$ cat src/rtl/rf_write_arbiter_pkg.sv
// ============================================================================
// rf_write_arbiter_pkg : shared CPU register-file constants and write types
// Revision: 1.0
// ============================================================================
`default_nettype none

package rf_write_arbiter_pkg;

  localparam int REG_ADDR_W = 5;
  localparam int DATA_W     = 32;
  localparam logic [REG_ADDR_W-1:0] REG_ZERO = 5'd0;

  typedef struct packed {
    logic [REG_ADDR_W-1:0] addr;
    logic [DATA_W-1:0]     data;
  } rf_wr_t;

  // r0 is hardwired to zero, so writes to it are never real writes.
  function automatic logic is_real_reg(input logic [REG_ADDR_W-1:0] addr);
    return addr != REG_ZERO;
  endfunction

endpackage

`default_nettype wire

$ cat src/rtl/rf_write_arbiter_wb_fifo.sv
// ============================================================================
// wb_fifo : synchronous FIFO of {addr, data} secondary writes with per-slot
//           address match used for register busy tracking
// Revision: 1.0
// ============================================================================
`default_nettype none

module wb_fifo
  import rf_write_arbiter_pkg::*;
#(
  parameter int DEPTH = 2
) (
  input  logic                  clk,
  input  logic                  reset,
  input  logic                  push_i,
  input  logic [REG_ADDR_W-1:0] push_addr_i,
  input  logic [DATA_W-1:0]     push_data_i,
  input  logic                  pop_i,
  output logic [REG_ADDR_W-1:0] head_addr_o,
  output logic [DATA_W-1:0]     head_data_o,
  output logic                  full_o,
  output logic                  empty_o,
  input  logic [REG_ADDR_W-1:0] match_addr_1_i,
  input  logic [REG_ADDR_W-1:0] match_addr_2_i,
  output logic                  match_1_o,
  output logic                  match_2_o
);

  localparam int PTR_W = $clog2(DEPTH);
  localparam int CNT_W = PTR_W + 1;

  rf_wr_t             mem_q [DEPTH];
  logic [DEPTH-1:0]   valid_q;
  logic [PTR_W-1:0]   rd_ptr_q;
  logic [PTR_W-1:0]   wr_ptr_q;
  logic [CNT_W-1:0]   count_q;

  logic               push_ok;
  logic               pop_ok;
  logic [DEPTH-1:0]   hit_1;
  logic [DEPTH-1:0]   hit_2;

  assign full_o  = (count_q == CNT_W'(DEPTH));
  assign empty_o = (count_q == '0);
  assign push_ok = push_i & ~full_o;
  assign pop_ok  = pop_i & ~empty_o;

  assign head_addr_o = mem_q[rd_ptr_q].addr;
  assign head_data_o = mem_q[rd_ptr_q].data;

  always_ff @(posedge clk) begin
    if (reset) begin
      rd_ptr_q <= '0;
      wr_ptr_q <= '0;
      count_q  <= '0;
      valid_q  <= '0;
    end else begin
      if (push_ok) begin
        wr_ptr_q          <= wr_ptr_q + PTR_W'(1);
        valid_q[wr_ptr_q] <= 1'b1;
      end
      if (pop_ok) begin
        rd_ptr_q          <= rd_ptr_q + PTR_W'(1);
        valid_q[rd_ptr_q] <= 1'b0;
      end
      case ({push_ok, pop_ok})
        2'b10:   count_q <= count_q + CNT_W'(1);
        2'b01:   count_q <= count_q - CNT_W'(1);
        default: count_q <= count_q;
      endcase
    end
  end

  // Payload storage carries no reset; validity is tracked separately.
  always_ff @(posedge clk) begin
    if (push_ok) begin
      mem_q[wr_ptr_q].addr <= push_addr_i;
      mem_q[wr_ptr_q].data <= push_data_i;
    end
  end

  for (genvar i = 0; i < DEPTH; i++) begin : g_slot_match
    assign hit_1[i] = valid_q[i] & (mem_q[i].addr == match_addr_1_i);
    assign hit_2[i] = valid_q[i] & (mem_q[i].addr == match_addr_2_i);
  end

  assign match_1_o = |hit_1;
  assign match_2_o = |hit_2;

endmodule

`default_nettype wire

$ cat src/rtl/rf_write_arbiter.sv
// ============================================================================
// rf_write_arbiter : merges pipeline WB writes and buffered secondary writes
//                    onto the single register-file write port
// Revision: 1.0
// ============================================================================
`default_nettype none

module rf_write_arbiter
  import rf_write_arbiter_pkg::*;
#(
  parameter int FIFO_DEPTH   = 2,
  parameter int STARVE_LIMIT = 4
) (
  input  logic                  clk,
  input  logic                  reset,
  input  logic                  wb_valid_i,
  input  logic [REG_ADDR_W-1:0] wb_addr_i,
  input  logic [DATA_W-1:0]     wb_data_i,
  input  logic                  ext_valid_i,
  output logic                  ext_ready_o,
  input  logic [REG_ADDR_W-1:0] ext_addr_i,
  input  logic [DATA_W-1:0]     ext_data_i,
  output logic                  stall_req_o,
  output logic                  rf_we_o,
  output logic [REG_ADDR_W-1:0] rf_waddr_o,
  output logic [DATA_W-1:0]     rf_wdata_o,
  input  logic [REG_ADDR_W-1:0] chk_addr_1_i,
  input  logic [REG_ADDR_W-1:0] chk_addr_2_i,
  output logic                  chk_busy_1_o,
  output logic                  chk_busy_2_o
);

  localparam int SCNT_W = $clog2(STARVE_LIMIT + 1);
  localparam logic [SCNT_W-1:0] STARVE_MAX = SCNT_W'(STARVE_LIMIT);

  logic [SCNT_W-1:0]     starve_q;
  logic [SCNT_W-1:0]     starve_d;
  logic                  stall_q;
  logic                  stall_d;

  logic                  fifo_full;
  logic                  fifo_empty;
  logic [REG_ADDR_W-1:0] head_addr;
  logic [DATA_W-1:0]     head_data;
  logic                  hit_1;
  logic                  hit_2;
  logic                  push;
  logic                  pop;

  // Ready comes only from registered occupancy: no path from ext_valid_i.
  assign ext_ready_o = ~reset & ~fifo_full;
  assign push        = ext_valid_i & ext_ready_o & is_real_reg(ext_addr_i);
  assign pop         = ~reset & ~wb_valid_i & ~fifo_empty;

  wb_fifo #(
    .DEPTH (FIFO_DEPTH)
  ) u_fifo (
    .clk            (clk),
    .reset          (reset),
    .push_i         (push),
    .push_addr_i    (ext_addr_i),
    .push_data_i    (ext_data_i),
    .pop_i          (pop),
    .head_addr_o    (head_addr),
    .head_data_o    (head_data),
    .full_o         (fifo_full),
    .empty_o        (fifo_empty),
    .match_addr_1_i (chk_addr_1_i),
    .match_addr_2_i (chk_addr_2_i),
    .match_1_o      (hit_1),
    .match_2_o      (hit_2)
  );

  always_comb begin
    rf_we_o    = 1'b0;
    rf_waddr_o = '0;
    rf_wdata_o = '0;
    if (!reset) begin
      if (wb_valid_i) begin
        rf_we_o    = is_real_reg(wb_addr_i);
        rf_waddr_o = wb_addr_i;
        rf_wdata_o = wb_data_i;
      end else if (!fifo_empty) begin
        rf_we_o    = 1'b1;
        rf_waddr_o = head_addr;
        rf_wdata_o = head_data;
      end
    end
  end

  // Count cycles in which a queued entry lost its slot to WB.
  always_comb begin
    starve_d = starve_q;
    if (pop || fifo_empty) begin
      starve_d = '0;
    end else if (wb_valid_i && (starve_q != STARVE_MAX)) begin
      starve_d = starve_q + SCNT_W'(1);
    end
    stall_d = (starve_d == STARVE_MAX);
  end

  always_ff @(posedge clk) begin
    if (reset) begin
      starve_q <= '0;
      stall_q  <= 1'b0;
    end else begin
      starve_q <= starve_d;
      stall_q  <= stall_d;
    end
  end

  assign stall_req_o  = stall_q & ~reset;
  assign chk_busy_1_o = ~reset & is_real_reg(chk_addr_1_i) & hit_1;
  assign chk_busy_2_o = ~reset & is_real_reg(chk_addr_2_i) & hit_2;

  a_no_wb_during_stall : assert property (
    @(posedge clk) disable iff (reset) stall_req_o |-> !wb_valid_i
  );

  a_no_ready_when_full : assert property (
    @(posedge clk) disable iff (reset) fifo_full |-> !ext_ready_o
  );

endmodule

`default_nettype wire

$ cat config.mk
export PLATFORM = ihp-sg13g2
export DESIGN_NAME = rf_write_arbiter
export DESIGN_NICKNAME = d
export VERILOG_FILES = /design/src/rtl/rf_write_arbiter_pkg.sv /design/src/rtl/rf_write_arbiter_wb_fifo.sv /design/src/rtl/rf_write_arbiter.sv
export SDC_FILE = /design/constraint.sdc
export NUM_CORES = 1
export LEC_CHECK = 0
export ABC_CLOCK_PERIOD_IN_PS = 1900
export BUFFER_PORTS_ARGS = -buffer_cell sg13g2_buf_2
export CAP_MARGIN = 5
export CORE_MARGIN = 20
export CORE_UTILIZATION = 30
export CTS_BUF_LIST = sg13g2_buf_8
export DETAILED_ROUTE_END_ITERATION = 8
export PLACE_DENSITY = 0.53
export SETUP_SLACK_MARGIN = 0.15
export SYNTH_ARGS = -nofsm -noshare
export SYNTH_HDL_FRONTEND = slang
export SYNTH_HIERARCHICAL = 1
export SYNTH_SLANG_ARGS = --single-unit
$ cat constraint.sdc
create_clock -name clk -period 1.9 [get_ports clk]
set_input_delay 0.285 -clock clk [delete_from_list [all_inputs] [get_ports clk]]
set_output_delay 0.285 -clock clk [all_outputs]
set_load 0.05 [all_outputs]
* Word level (Yosys, flattened, before mapping)
Memories as Yosys holds them, arrays and structs flattened. A register that Yosys moved wholly into a read port is not among the register bits. Cells that the tools add are included.
Storage, ports and cells: RAM bits 74, bits of input ports 88, flip-flop bits (word level) 10, memories kept 1, output and inout port bits 42
Operators by class: muxes and demuxes 23, reduce and logical (&&, ||, !) cells 12, magnitude comparators 4, bitwise logic cells 23, $add $sub $neg 5, equality and inequality tests 9
Memories:
- u_fifo.mem_q | words 2, bits a word 37, rd ports 3, clocked after Yosys merged registers in 1, write ports 1, line rf_write_arbiter_wb_fifo.sv:32 | rf_wr_t mem_q [DEPTH];
Operator list (count):
- $mux 32 | 3
- $eq 5x5->1 | 4
- $reduce_bool 5->1 | 4
- $and 1x1->1 | 16
- $mux 5 | 3
- $mux 1 | 9
- $mux 2 | 3
- $mux 3 | 2
- $eq 2x2->1 const B | 2
- $lt 1x2->1 const B | 2
- $not 1->1 | 4
- $pmux 2 s2 | 1
- $reduce_or 2->1 | 2
- $add 3x1->3 const B | 1
- $eq 3x3->1 const B | 1
- $logic_and 1x1->1 | 3
- $ne 3x3->1 const B | 1
- $add 1x1->1 const B | 2
- $add 2x1->2 const B | 1
- $and 2x2->2 | 1
- $demux 1 s1 | 2
- $eq 2x1->1 const B | 1
- $ge 1x1->1 const B | 2
- $logic_not 2->1 | 1
- other kinds (5) | 5

* Logic depth before layout (Yosys ltp)
Gate-level depths: netlist of run 1.
word-level depth 10, depth in mapped cells 11

* Cells and area by module
The synthesis of run 1 kept the hierarchy.
Modules (own cells, without submodules):
- wb_fifo | cells each 266, sequential area each 3968.1 um2, area each 6805.8 um2, instances 1
- rf_write_arbiter | cells each 119, sequential area each 196.0 um2, area each 1281.4 um2, instances 1

* Worst setup path after synthesis of run 1
No wires, ideal clock.
kind flip-flop to flip-flop, start point register u_fifo.count_q[0], end point memory u_fifo/mem_q[0][36] (netlist bit), buffers on the path 2, cell stages (with the launch flop) 11, arrival time 1.512 ns, slack 0.266 ns, cells stage by stage dfrbpq_1 -> inv_2 -> nand2_2 -> inv_2 -> nor2_1 -> and3_1 -> inv_1 -> nor3_2 -> buf_8 -> buf_8 -> mux2_1
Between the ends: word-level cells in the longest chain between the ends 8
RTL lines:
- start, declared | line rf_write_arbiter_wb_fifo.sv:36 | logic [CNT_W-1:0] count_q;
- start signal, assigned | line rf_write_arbiter_wb_fifo.sv:67 | 2'b10: count_q <= count_q + CNT_W'(1);
- start signal, assigned | line rf_write_arbiter_wb_fifo.sv:68 | 2'b01: count_q <= count_q - CNT_W'(1);
- start signal, assigned | line rf_write_arbiter_wb_fifo.sv:69 | default: count_q <= count_q;
- $eq 2x2->1 | line rf_write_arbiter_wb_fifo.sv:43 | assign full_o = (count_q == CNT_W'(DEPTH));
- via fifo_full | line rf_write_arbiter.sv:41 | logic fifo_full;
- $not 1->1 | line rf_write_arbiter.sv:51 | assign ext_ready_o = ~reset & ~fifo_full;
- $and 1x1->1 | line rf_write_arbiter.sv:51
- via ext_ready_o | line rf_write_arbiter.sv:20 | output logic ext_ready_o,
- $and 1x1->1 (2 in series) | line rf_write_arbiter.sv:52 | assign push = ext_valid_i & ext_ready_o & is_real_reg(ext_addr_i);
- via push | line rf_write_arbiter.sv:47 | logic push;
- $and 1x1->1 | line rf_write_arbiter_wb_fifo.sv:45 | assign push_ok = push_i & ~full_o;
- $mux 1 | line rf_write_arbiter_wb_fifo.sv:76 | if (push_ok) begin
- $mux 1 (not written as such) | line rf_write_arbiter_wb_fifo.sv:77 | mem_q[wr_ptr_q].addr <= push_addr_i;
- end, declared | line rf_write_arbiter_wb_fifo.sv:32
The timed path passes the listed nets, and every way through them passes these cells.

* Worst setup path after layout of run 1
start point register u_fifo.count_q[0], end point output port rf_wdata_o[0]
Between the ends: word-level cells in the longest chain between the ends 4
RTL lines:
- $logic_not 2->1 | line rf_write_arbiter_wb_fifo.sv:44 | assign empty_o = (count_q == '0);
- via fifo_empty | line rf_write_arbiter.sv:42 | logic fifo_empty;
- $mux 32 | line rf_write_arbiter.sv:83 | end else if (!fifo_empty) begin
- $mux 32 | line rf_write_arbiter.sv:79 | if (wb_valid_i) begin
- $mux 32 | line rf_write_arbiter.sv:78 | if (!reset) begin
- end, declared | line rf_write_arbiter.sv:26 | output logic [DATA_W-1:0] rf_wdata_o,
The timed path passes the listed nets, and every way through them passes these cells.

==> summary.md, run 1 <==
| Metric | Value |
|---|---|
| DRC errors left | 0 |
| Yosys top cell area share | 0.5149 |
| Clock transition at path regs | 0.03 ns |
| First-pass GRT wire length | 26.35 mm |
| Floorplan row count | 42 |
| Area leader, netlist | dfrbpq_1 |
| Vias per inst | 5.143 |
| Hold_sp | ext_data_i[27] |
| Max_cap viols | 0 |
| Setup_tns | 0 ns |
| Layout net count | 723 |
| WS Path Type | reg -> out |
| Total wire length | 17.60 mm |
| Final worst-path cycle share | 0.8387 |
| Final Cell Area | 10390 µm² |
| Tap cells | 0 |
| Wl on Metal2 | 9.480 mm |
| CTS tree | built |
| Top cells by area, synth | dfrbpq_1 (51%), mux2_1 (25%), a22oi_1 (5.0%) |
| Final Skew | 0.002593 ns |
| Post-Syn Area | 8089 µm² |
| Layout area overhead | 28.40% |
| CTS Buf Count | 17 |
| Worst hold stages | 2 |
| Initial drt markers | 65 |
| R2R Setup Slk | 0.33 ns |
| Max-fanout violation count | 1 |
| CP Max Fanout | 8 |
| Clock latency on the worst-skew pair | 0.23 ns |
| Max frequency | 627.5 MHz |
| Via count | 3312 |
| Worst reg2reg path endpoint | u_fifo/mem_q[0][24] |
| GRT Total Usage | 0.05692 |
| Core Area | 25990 µm² |
| Avg Cell Area, Syn | 21.01 µm² |
| Critical Path AT | 1.31 ns |
| Hold endpoint | u_fifo/mem_q[0][27] |
| Yosys warns | 4 |
| Cts hold-fix bufs | 0 |
| WL Metal4 | 27 µm |
| Largest net degree at the start of global routing | 17 |
| Post-synth top cells | mux2_1 (111), dfrbpq_1 (85), inv_1 (44) |
| Clock buffer depth | 2 |
| Most frequent cell after synthesis | mux2_1 |
| Worst r2r path cells | 10 |
| #FFs+latches synth | 85 |
| Clock sinks | 85 |
| Min cycle time layout | 1.594 ns |
| Setup crit start kind | flop |
| Metal3 wire len | 8.088 mm |
| Routed Antenna Nets | 0 |
| Primary FF master, synth | dfrbpq_1 |
| Vias in the first global route | 3688 |
| Port Buf Inserts | 129 |
| IO Pins | 130 |
| # setup viols final | 0 |
| Number of antenna violations at the first check in global routing | 0 |
| HP Class | in -> reg |
| Status | complete, but fails checks |
| First-pass DRT Iterations | 4 |
| CTS H-tree lvls | 4 |
| Die Y | 204.2 µm |
| Max Slew Vio Count | 0 |
| GRT overflow | 0 |
| Worst VDD drop | 5530 µV |
| Final hold vios | 0 |
| Mapped Cells | 385 |
| Critical path capture point type | primary output |
| Die area | 41700 µm² |
| RSZ-0062 raised after global routing | no |
| Final HPWL DP | 14.20 mm |
| Clk root buf | buf_8 |
| Avg WL per Cell | 27.32 µm |
| Share of cells above drive strength 1 | 0.2702 |
| Post-synthesis sequential area ratio | 0.5149 |
| ANT cells | 0 |
| Die Span X | 204.2 µm |
| P per Cell Area | 498.4 nW/µm² |
| Reg-to-reg startpoint | u_fifo/count_q[0] |
| Tightest Pin Transition | 0.2154 ns |
| Data required, critical path | 1.62 ns |
| Placed Area | 9885 µm² |
| Initial Utilization | 0.3113 |
| Yosys cell types | 28 |
| GPL Wtd Cong | 0.5481 |
| Lkg Pwr | 1031 nW |
| Slew Limit Headroom | 0.9141 |
| Failing checks | max-fanout violations |
-- critical path: stages (launching register included) --
cell,delay [ns]
dfrbpq_1,0.25
nor2_2,0.11
nor3_2,0.13
buf_2,0.12
buf_8,0.08
buf_2,0.12
a22oi_1,0.08
inv_1,0.04
buf_2,0.14
-- cells in the final DEF (no fill, tap or decap), drive strengths merged --
| cell | n |
|---|---|
| a21o | 1 |
| a21oi | 5 |
| a221oi | 2 |
| a22oi | 37 |
| and2 | 2 |
| and3 | 2 |
| buf | 185 |
| dfrbpq | 85 |
| inv | 57 |
| mux2 | 111 |
| nand2 | 6 |
| nand2b | 6 |
| nand3 | 6 |
| nand3b | 2 |
| nor2 | 9 |
| nor2b | 3 |
| nor3 | 5 |
| nor4 | 8 |
| o21ai | 4 |
| tiehi | 85 |
| xnor2 | 6 |
| xor2 | 17 |
-- report_power, final --
part,internal [mW],switching [mW]
clock,0.669,0.473
sequential,3.03,0.199
combinational,0.473,0.328
-- how the worst max path moves through the flow --
stage / from / to / slack, ns
after floorplan: u_fifo/count_q[0] / u_fifo/mem_q[0][36] / 0.27
after global placement: u_fifo/count_q[1] / rf_wdata_o[10] / 0.33
after detailed placement: u_fifo/count_q[1] / rf_wdata_o[0] / 0.27
after CTS: u_fifo/count_q[1] / rf_wdata_o[0] / 0.17
after global routing: u_fifo/count_q[0] / rf_wdata_o[0] / 0.18
final: u_fifo/count_q[0] / rf_wdata_o[0] / 0.31
-- layout make-up --
cell class	instances	area, µm²
fillers	1628	15600
clock buffers	17	401.0
tie cells	85	616.9
multi-input cells	232	3342
inverters	46	254.0
repair buffers	168	1544
clock inverters	11	59.88
flip-flops and latches	85	4168
-- layer usage --
metal / GRT usage / share of wire / vias to the layer above
Metal1: - / - / 1837
Metal2: 0.1336 / 0.54 / 1463
Metal3: 0.09772 / 0.46 / 12
Metal4: 0 / 0.0015 / 0
Metal5: 0 / 0 / -
-- logic make-up (layout without fill, tap and decap cells) --
| kind of cell | Yosys count | in the layout | synth area share |
|---|---|---|---|
| other | 2 | 85 | 0.001795 |
| muxes | 111 | 111 | 0.2490 |
| buffers and inverters | 66 | 242 | 0.07067 |
| and+or+nand+nor | 49 | 49 | 0.05743 |
| DFF | 85 | 85 | 0.5149 |
| xor gates and xnor gates | 23 | 23 | 0.04128 |
| AOI/OAI and AO/OA | 49 | 49 | 0.06489 |
-- sequential cells by signal (all words and copies together), names as in the netlist, named ones only --
signal,cells
stall_q,1
starve_q,3
u_fifo/count_q,2
u_fifo/mem_q,74
u_fifo/rd_ptr_q,1
u_fifo/valid_q,2
u_fifo/wr_ptr_q,1
-- per-stage QoR --
stage | worst slack [ns] | utilization | hold WS (ns) | instances | power [mW]
6_report | 0.3064 | 0.3997 | 0.2565 | 644 | 5.177
5_1_grt | 0.1761 | 0.3997 | 0.2232 | 644 | 5.409
4_1_cts | 0.1735 | 0.3985 | 0.2342 | 643 | 5.231
3_5_place_dp | 0.2722 | 0.3804 | 0.3104 | 614 | 4.058
3_3_place_gp | 0.3285 | 0.3804 | 0.3077 | 614 | 4.036
2_1_floorplan | 0.2660 | - | 0.2815 | 468 | 3.800
-- timing repair --
action | 4_1_cts | 5_1_grt
pin swaps | 1 | 1
gates resized for setup | 1 | 5
setup buffers | 1 | 1
setup endpoints to repair | 17 | 27
No activity file was read; power rests on OpenSTA's default activity.
==> inputs of run 2 (changes only) <==
ABC_AREA = 1   (was unset)
ABC_CLOCK_PERIOD_IN_PS = 1550   (was 1900)
clock period = 1.55 ns   (was 1.9 ns; I/O delays follow)
==> summary.md, run 2 <==
| Metric | Value |
|---|---|
| Status | complete, but fails checks |
| Failing checks | max-fanout violations |
| P per Cell Area | 712.9 nW/µm² |
| Initial drt markers | 89 |
| Cts hold-fix bufs | 0 |
| Primary FF master, synth | dfrbpq_1 |
| Area of the multi-input gates | 3663 µm² |
| Routed Antenna Nets | 0 |
| GRT overflow | 0 |
| IO Pins | 130 |
| Final Skew | 0.002182 ns |
| Yosys top cell area share | 0.4746 |
| Clock latency on the worst-skew pair | 0.23 ns |
| CP Max Fanout | 6 |
| ANT cells | 0 |
| Critical Path AT | 1.09 ns |
| # setup viols final | 0 |
| First-pass DRT Iterations | 4 |
| Top reg by flops | u_fifo/mem_q |
| Die area | 44530 µm² |
| Metal4 Resource Use GR | 0 |
| Cells after DPL | 825 |
| Most used cell, CP | buf_8 |
| Mapped Cells | 593 |
| Post-Syn Area | 8774 µm² |
| Data required, critical path | 1.32 ns |
| Area leader, netlist | dfrbpq_1 |
| RSZ-0062 raised after global routing | yes |
| Post-synth top cells | inv_1 (95), nand2_1 (86), dfrbpq_1 (85) |
| Most common cell after layout, fill and taps aside | buf_2 |
| WS Path Type | reg -> out |
| CTS H-tree lvls | 4 |
| Clock sinks | 85 |
| GRT Total Usage | 0.05573 |
| Fillers | 1836 |
| Die Y | 211.0 µm |
| Total wire length | 18.30 mm |
| Min cycle time layout | 1.325 ns |
| Avg Cell Area, Syn | 14.80 µm² |
| Final hold vios | 0 |
| CTS Buf Count | 17 |
| Initial Utilization | 0.3096 |
| DRC errors left | 0 |
| Port Buf Inserts | 129 |
| Share of cells above drive strength 1 | 0.2761 |
| Worst r2r path cells | 12 |
| Critical path capture point type | primary output |
| Top cells by area, synth | dfrbpq_1 (47%), o21ai_1 (8.7%), nand2_1 (7.1%) |
| Fin cells | 862 |
| Clock transition at path regs | 0.03 ns |
| Layout net count | 941 |
| Setup crit start kind | flop |
| GR Util Metal3 | 0.1034 |
| Worst VDD drop | 8519 µV |
| Via count | 4132 |
| HP Class | in -> reg |
| Max reg flops | 74 |
| Tap cells | 0 |
| Yosys warns | 4 |
| Slew Limit Headroom | 0.9178 |
| CP Cell Sequence | nor2_2, nor3_2, buf_8, buf_8, nand2_2, o21ai_1, buf_4 |
| Most frequent cell after synthesis | inv_1 |
| Worst hold stages | 3 |
| Clk root buf | buf_8 |
| Post-synthesis sequential area ratio | 0.4746 |
| Max Slew Vio Count | 0 |
| Top Registers | u_fifo/mem_q: 74 flops, starve_q: 3 flops |
| Vias in the first global route | 4494 |
| Yosys cell types | 25 |
| Avg WL per Cell | 21.23 µm |
| Vias per inst | 4.794 |
| Register Area | 4173 µm² |
| Total power draw | 8.299 mW |
| Final HPWL DP | 15.02 mm |
| Max-fanout violation count | 1 |
| Metal2 Use GR | 0.1209 |
| Number of antenna violations at the first check in global routing | 0 |
| Gr busiest metal | Metal2 |
| Clock buffer depth | 2 |
| Core Area | 28340 µm² |
| Most frequent cells in the layout | buf_2 (111), inv_1 (103), tiehi (85) |
| Setup_tns | 0 ns |
| Slowest CP cell | dfrbpq_2 |
| Lkg Pwr | 1104 nW |
| Floorplan row count | 44 |
| Largest stage delay on the critical path | 0.21 ns |
| Max frequency | 754.9 MHz |
| Die Span X | 211.0 µm |
| First-pass GRT wire length | 28.16 mm |
| Max_cap viols | 0 |
| #FFs+latches synth | 85 |
| Layout area overhead | 32.67% |
| Final worst-path cycle share | 0.8547 |
| Largest net degree at the start of global routing | 17 |
| GPL Wtd Cong | 0.5574 |
| Tightest Pin Transition | 0.2062 ns |
| Hold Slack | 0.1875 ns |
| CTS tree | built |
-- run 2: cell types whose count changed in the layout (fill, tap and decap cells not counted), moves of 8 or more --
cell     delta
buf_8       +9
nand2_2    +36
nor2_1     +55
nand2_1    +66
a21oi_1    +42
mux2_1     -78
nor4_1      -8
a22oi_1    -37
buf_4      +38
o21ai_1    +80
buf_2      -33
inv_1      +48
xor2_1     -10
-- run 2: timing repair --
item / in CTS / in global routing
gates resized for setup: 40 / 62
setup buffers: 7 / 2
setup endpoints to repair: 40 / 88
pin swaps: 1 / 4
-- run 2: layout make-up --
type,instances,share of cell area
Timing Repair Buffer,187,0.1887
Inverter,96,0.04551
Sequential cell,85,0.3585
Multi-Input combinational cell,381,0.3147
Clock inverter,11,0.005143
Tie cell,85,0.05299
Clock buffer,17,0.03445
-- run 2: final timing paths --
path / startpoint / to / slack [ns]
min reg2reg: u_fifo/mem_q[1][15] / u_fifo/mem_q[1][15] / 0.29
max reg2reg: u_fifo/count_q[1] / u_fifo/mem_q[1][20] / 0.26
max: u_fifo/count_q[0] / rf_waddr_o[2] / 0.23
min: ext_data_i[11] / u_fifo/mem_q[0][11] / 0.19
-- run 2: worst max-delay path: cells and delay by family, from the launching register on --
family / cells / cell delay, ns
simple gates: 3 / 0.22
buf+inv: 3 / 0.38
compound gates: 1 / 0.05
flops: 1 / 0.21
-- run 2: logic make-up after synthesis --
group | after synthesis | synth area share
simple gates | 205 | 0.1869
compound gates | 134 | 0.1392
buf+inv | 125 | 0.1146
flops | 85 | 0.4746
mux | 33 | 0.06824
xor+xnor | 9 | 0.01489
other cells | 2 | 0.001654
-- run 2: report_power, final --
| part | switching (mW) | total, mW | internal (mW) |
|---|---|---|---|
| Combinational | 1.17 | 2.20 | 1.03 |
| Sequential | 0.387 | 4.70 | 4.31 |
| Clock | 0.582 | 1.40 | 0.820 |
-- run 2: per-layer routing --
metal   part of all wire  wire (µm)
Metal2              0.50       9241
Metal3              0.49       8962
Metal4            0.0032         58
Metal5            0.0020         37
-- run 2: metrics by stage --
step	utilization	area [µm²]	worst slack, ns
after global placement	0.3726	10560	0.1664
after global routing	0.4108	11640	0.1064
after floorplan	-	9380	0.2115
final	0.4108	11640	0.2253
after detailed placement	0.3726	10560	0.1523
after CTS	0.3986	11300	0.1502
==> inputs of run 3 (changes only) <==
ABC_AREA = unset   (was 1)
CORE_ASPECT_RATIO = 0.6   (was unset)
SYNTH_HIERARCHICAL = unset   (was 1)
==> summary.md, run 3 <==
| Metric | Value |
|---|---|
| Min cycle time layout | 1.381 ns |
| Most frequent cell after synthesis | mux2_1 |
| Total wire length | 18.16 mm |
| CTS tree | built |
| Failing checks | max-fanout violations |
| Floorplan row count | 32 |
| Initial drt markers | 89 |
| Top cells by area, synth | dfrbpq_1 (51%), mux2_1 (23%), a22oi_1 (5.1%) |
| Post-synth top cells | mux2_1 (101), dfrbpq_1 (85), inv_1 (44) |
| Final core occ | 0.4245 |
| Via count | 3377 |
| Final Cell Area | 10870 µm² |
| GPL Wtd Cong | 0.5595 |
| Tightest Pin Transition | 0.2313 ns |
| Final HPWL DP | 14.55 mm |
| Yosys cell types | 30 |
| Avg WL per Cell | 28.19 µm |
| Max_cap viols | 0 |
| Cells after DPL | 602 |
| Pre-CTS setup slack | 0.09696 ns |
| Critical Path AT | 1.15 ns |
| Fillers | 1568 |
| Crit path buf inv count | 1 |
| Yosys top cell area share | 0.5144 |
| Placed Area | 9829 µm² |
| Worst VDD drop | 5187 µV |
| Fin cells | 644 |
| Hold Slack | 0.1982 ns |
| Most common cell after layout, fill and taps aside | buf_2 |
| Area of the multi-input gates | 3362 µm² |
| CTS H-tree lvls | 4 |
| Number of antenna violations at the first check in global routing | 0 |
| Port Buf Inserts | 129 |
| Largest stage delay on the critical path | 0.20 ns |
| First-pass DRT Iterations | 4 |
| # setup viols final | 0 |
| Routed Antenna Nets | 0 |
| CP Max Fanout | 3 |
| GRT Total Usage | 0.05798 |
| Slew Limit Headroom | 0.9077 |
| Cts hold-fix bufs | 0 |
| Final Skew | 0.003063 ns |
| Avg Cell Area, Syn | 21.42 µm² |
| Family with the most delay on the worst path | simple AND/OR/NAND/NOR gates |
| Area leader, netlist | dfrbpq_1 |
| Critical path capture point type | primary output |
| DRC errors left | 0 |
| Layout area overhead | 34.25% |
| CTS Buf Count | 17 |
| Initial Utilization | 0.3162 |
| Final worst slack | 0.1691 ns |
| Clk root buf | buf_8 |
| Clock sinks | 85 |
| Post-Syn Area | 8096 µm² |
| Die Span X | 252.1 µm |
| Status | complete, but fails checks |
| Most frequent cells in the layout | buf_2 (108), mux2_1 (101), tiehi (85) |
| Setup crit start kind | flop |
| Slowest CP cell | dfrbpq_2 |
| Total power draw | 6.557 mW |
| ANT cells | 0 |
| P per Cell Area | 603.3 nW/µm² |
| Lkg Pwr | 991.4 nW |
| Vias per inst | 5.244 |
| Clock transition at path regs | 0.03 ns |
| Top reg by flops | u_fifo.mem_q |
| #FFs+latches synth | 85 |
| Clock latency on the worst-skew pair | 0.23 ns |
| Die area | 42160 µm² |
| Top Registers | u_fifo.mem_q: 74 flops, starve_q: 3 flops |
| Layout net count | 723 |
| HP Class | in -> reg |
| Primary FF master, synth | dfrbpq_1 |
| Share of cells above drive strength 1 | 0.3152 |
| CP Cell Sequence | xor2_1, nor4_2, nand3_1, a221oi_1, buf_4 |
| Largest net degree at the start of global routing | 17 |
| RSZ-0062 raised after global routing | yes |
| Max reg flops | 74 |
| Max frequency | 724.2 MHz |
| Mapped Cells | 378 |
| Register Area | 4184 µm² |
| Clock buffer depth | 2 |
| GRT overflow | 0 |
| Vias in the first global route | 3934 |
| First-pass GRT wire length | 27.48 mm |
| Tap cells | 0 |
| Data required, critical path | 1.32 ns |
| Max-fanout violation count | 1 |
| Yosys warns | 1 |
| Post-synthesis sequential area ratio | 0.5144 |
| Die Y | 167.2 µm |
| Setup_tns | 0 ns |
| WS Path Type | reg -> out |
| Final hold vios | 0 |
| Max Slew Vio Count | 0 |
| Final worst-path cycle share | 0.8909 |
| IO Pins | 130 |
| Core Area | 25600 µm² |
[run 3: cell families (layout without fill, tap and decap cells)]
logic type,Yosys count,in the layout,synth area share
buf+inv,69,251,0.07487
xor+xnor,24,24,0.04304
flops,85,85,0.5144
mux,112,112,0.2535
other cells,1,85,0.0008966
simple gates,39,39,0.04730
compound gates,48,48,0.06595
[run 3: cell type report]
class	instances	area share
inverters	44	0.02220
flip-flops and latches	85	0.3850
repair buffers	179	0.1843
clock buffers	17	0.03689
clock inverters	11	0.005509
multi-input cells	223	0.3093
tie cells	85	0.05676
[run 3: where the power goes]
part	internal (mW)	switching (mW)
registers	3.69	0.219
logic	0.711	0.510
clock network	0.820	0.604
[run 3: worst paths after layout]
| kind | from | endpoint | slack, ns | cells after the start |
|---|---|---|---|---|
| worst max register to register | u_fifo.count_q[1] | u_fifo.mem_q[1][12] | 0.24 | 6 |
| worst max-delay path | u_fifo.mem_q[0][32] | chk_busy_1_o | 0.17 | 5 |
| worst min-delay path | ext_data_i[28] | u_fifo.mem_q[1][28] | 0.20 | 2 |
| worst min register to register | u_fifo.mem_q[1][14] | u_fifo.mem_q[1][14] | 0.32 | 1 |
[run 3: repair_timing]
item                       CTS  global route
pin swaps                   10             8
setup endpoints to repair   38            38
setup buffers                5             9
hold endpoints to repair     0             0
gates cloned                 0             0
gates resized for setup     72            16
[run 3: metal layers]
metal	vias to the layer above	share of wire	GRT usage	routed length, µm
Metal5	-	0	0	0
Metal4	0	0.0031	0	57
Metal3	16	0.50	0.1076	9143
Metal2	1530	0.49	0.1259	8956
Metal1	1831	-	-	-
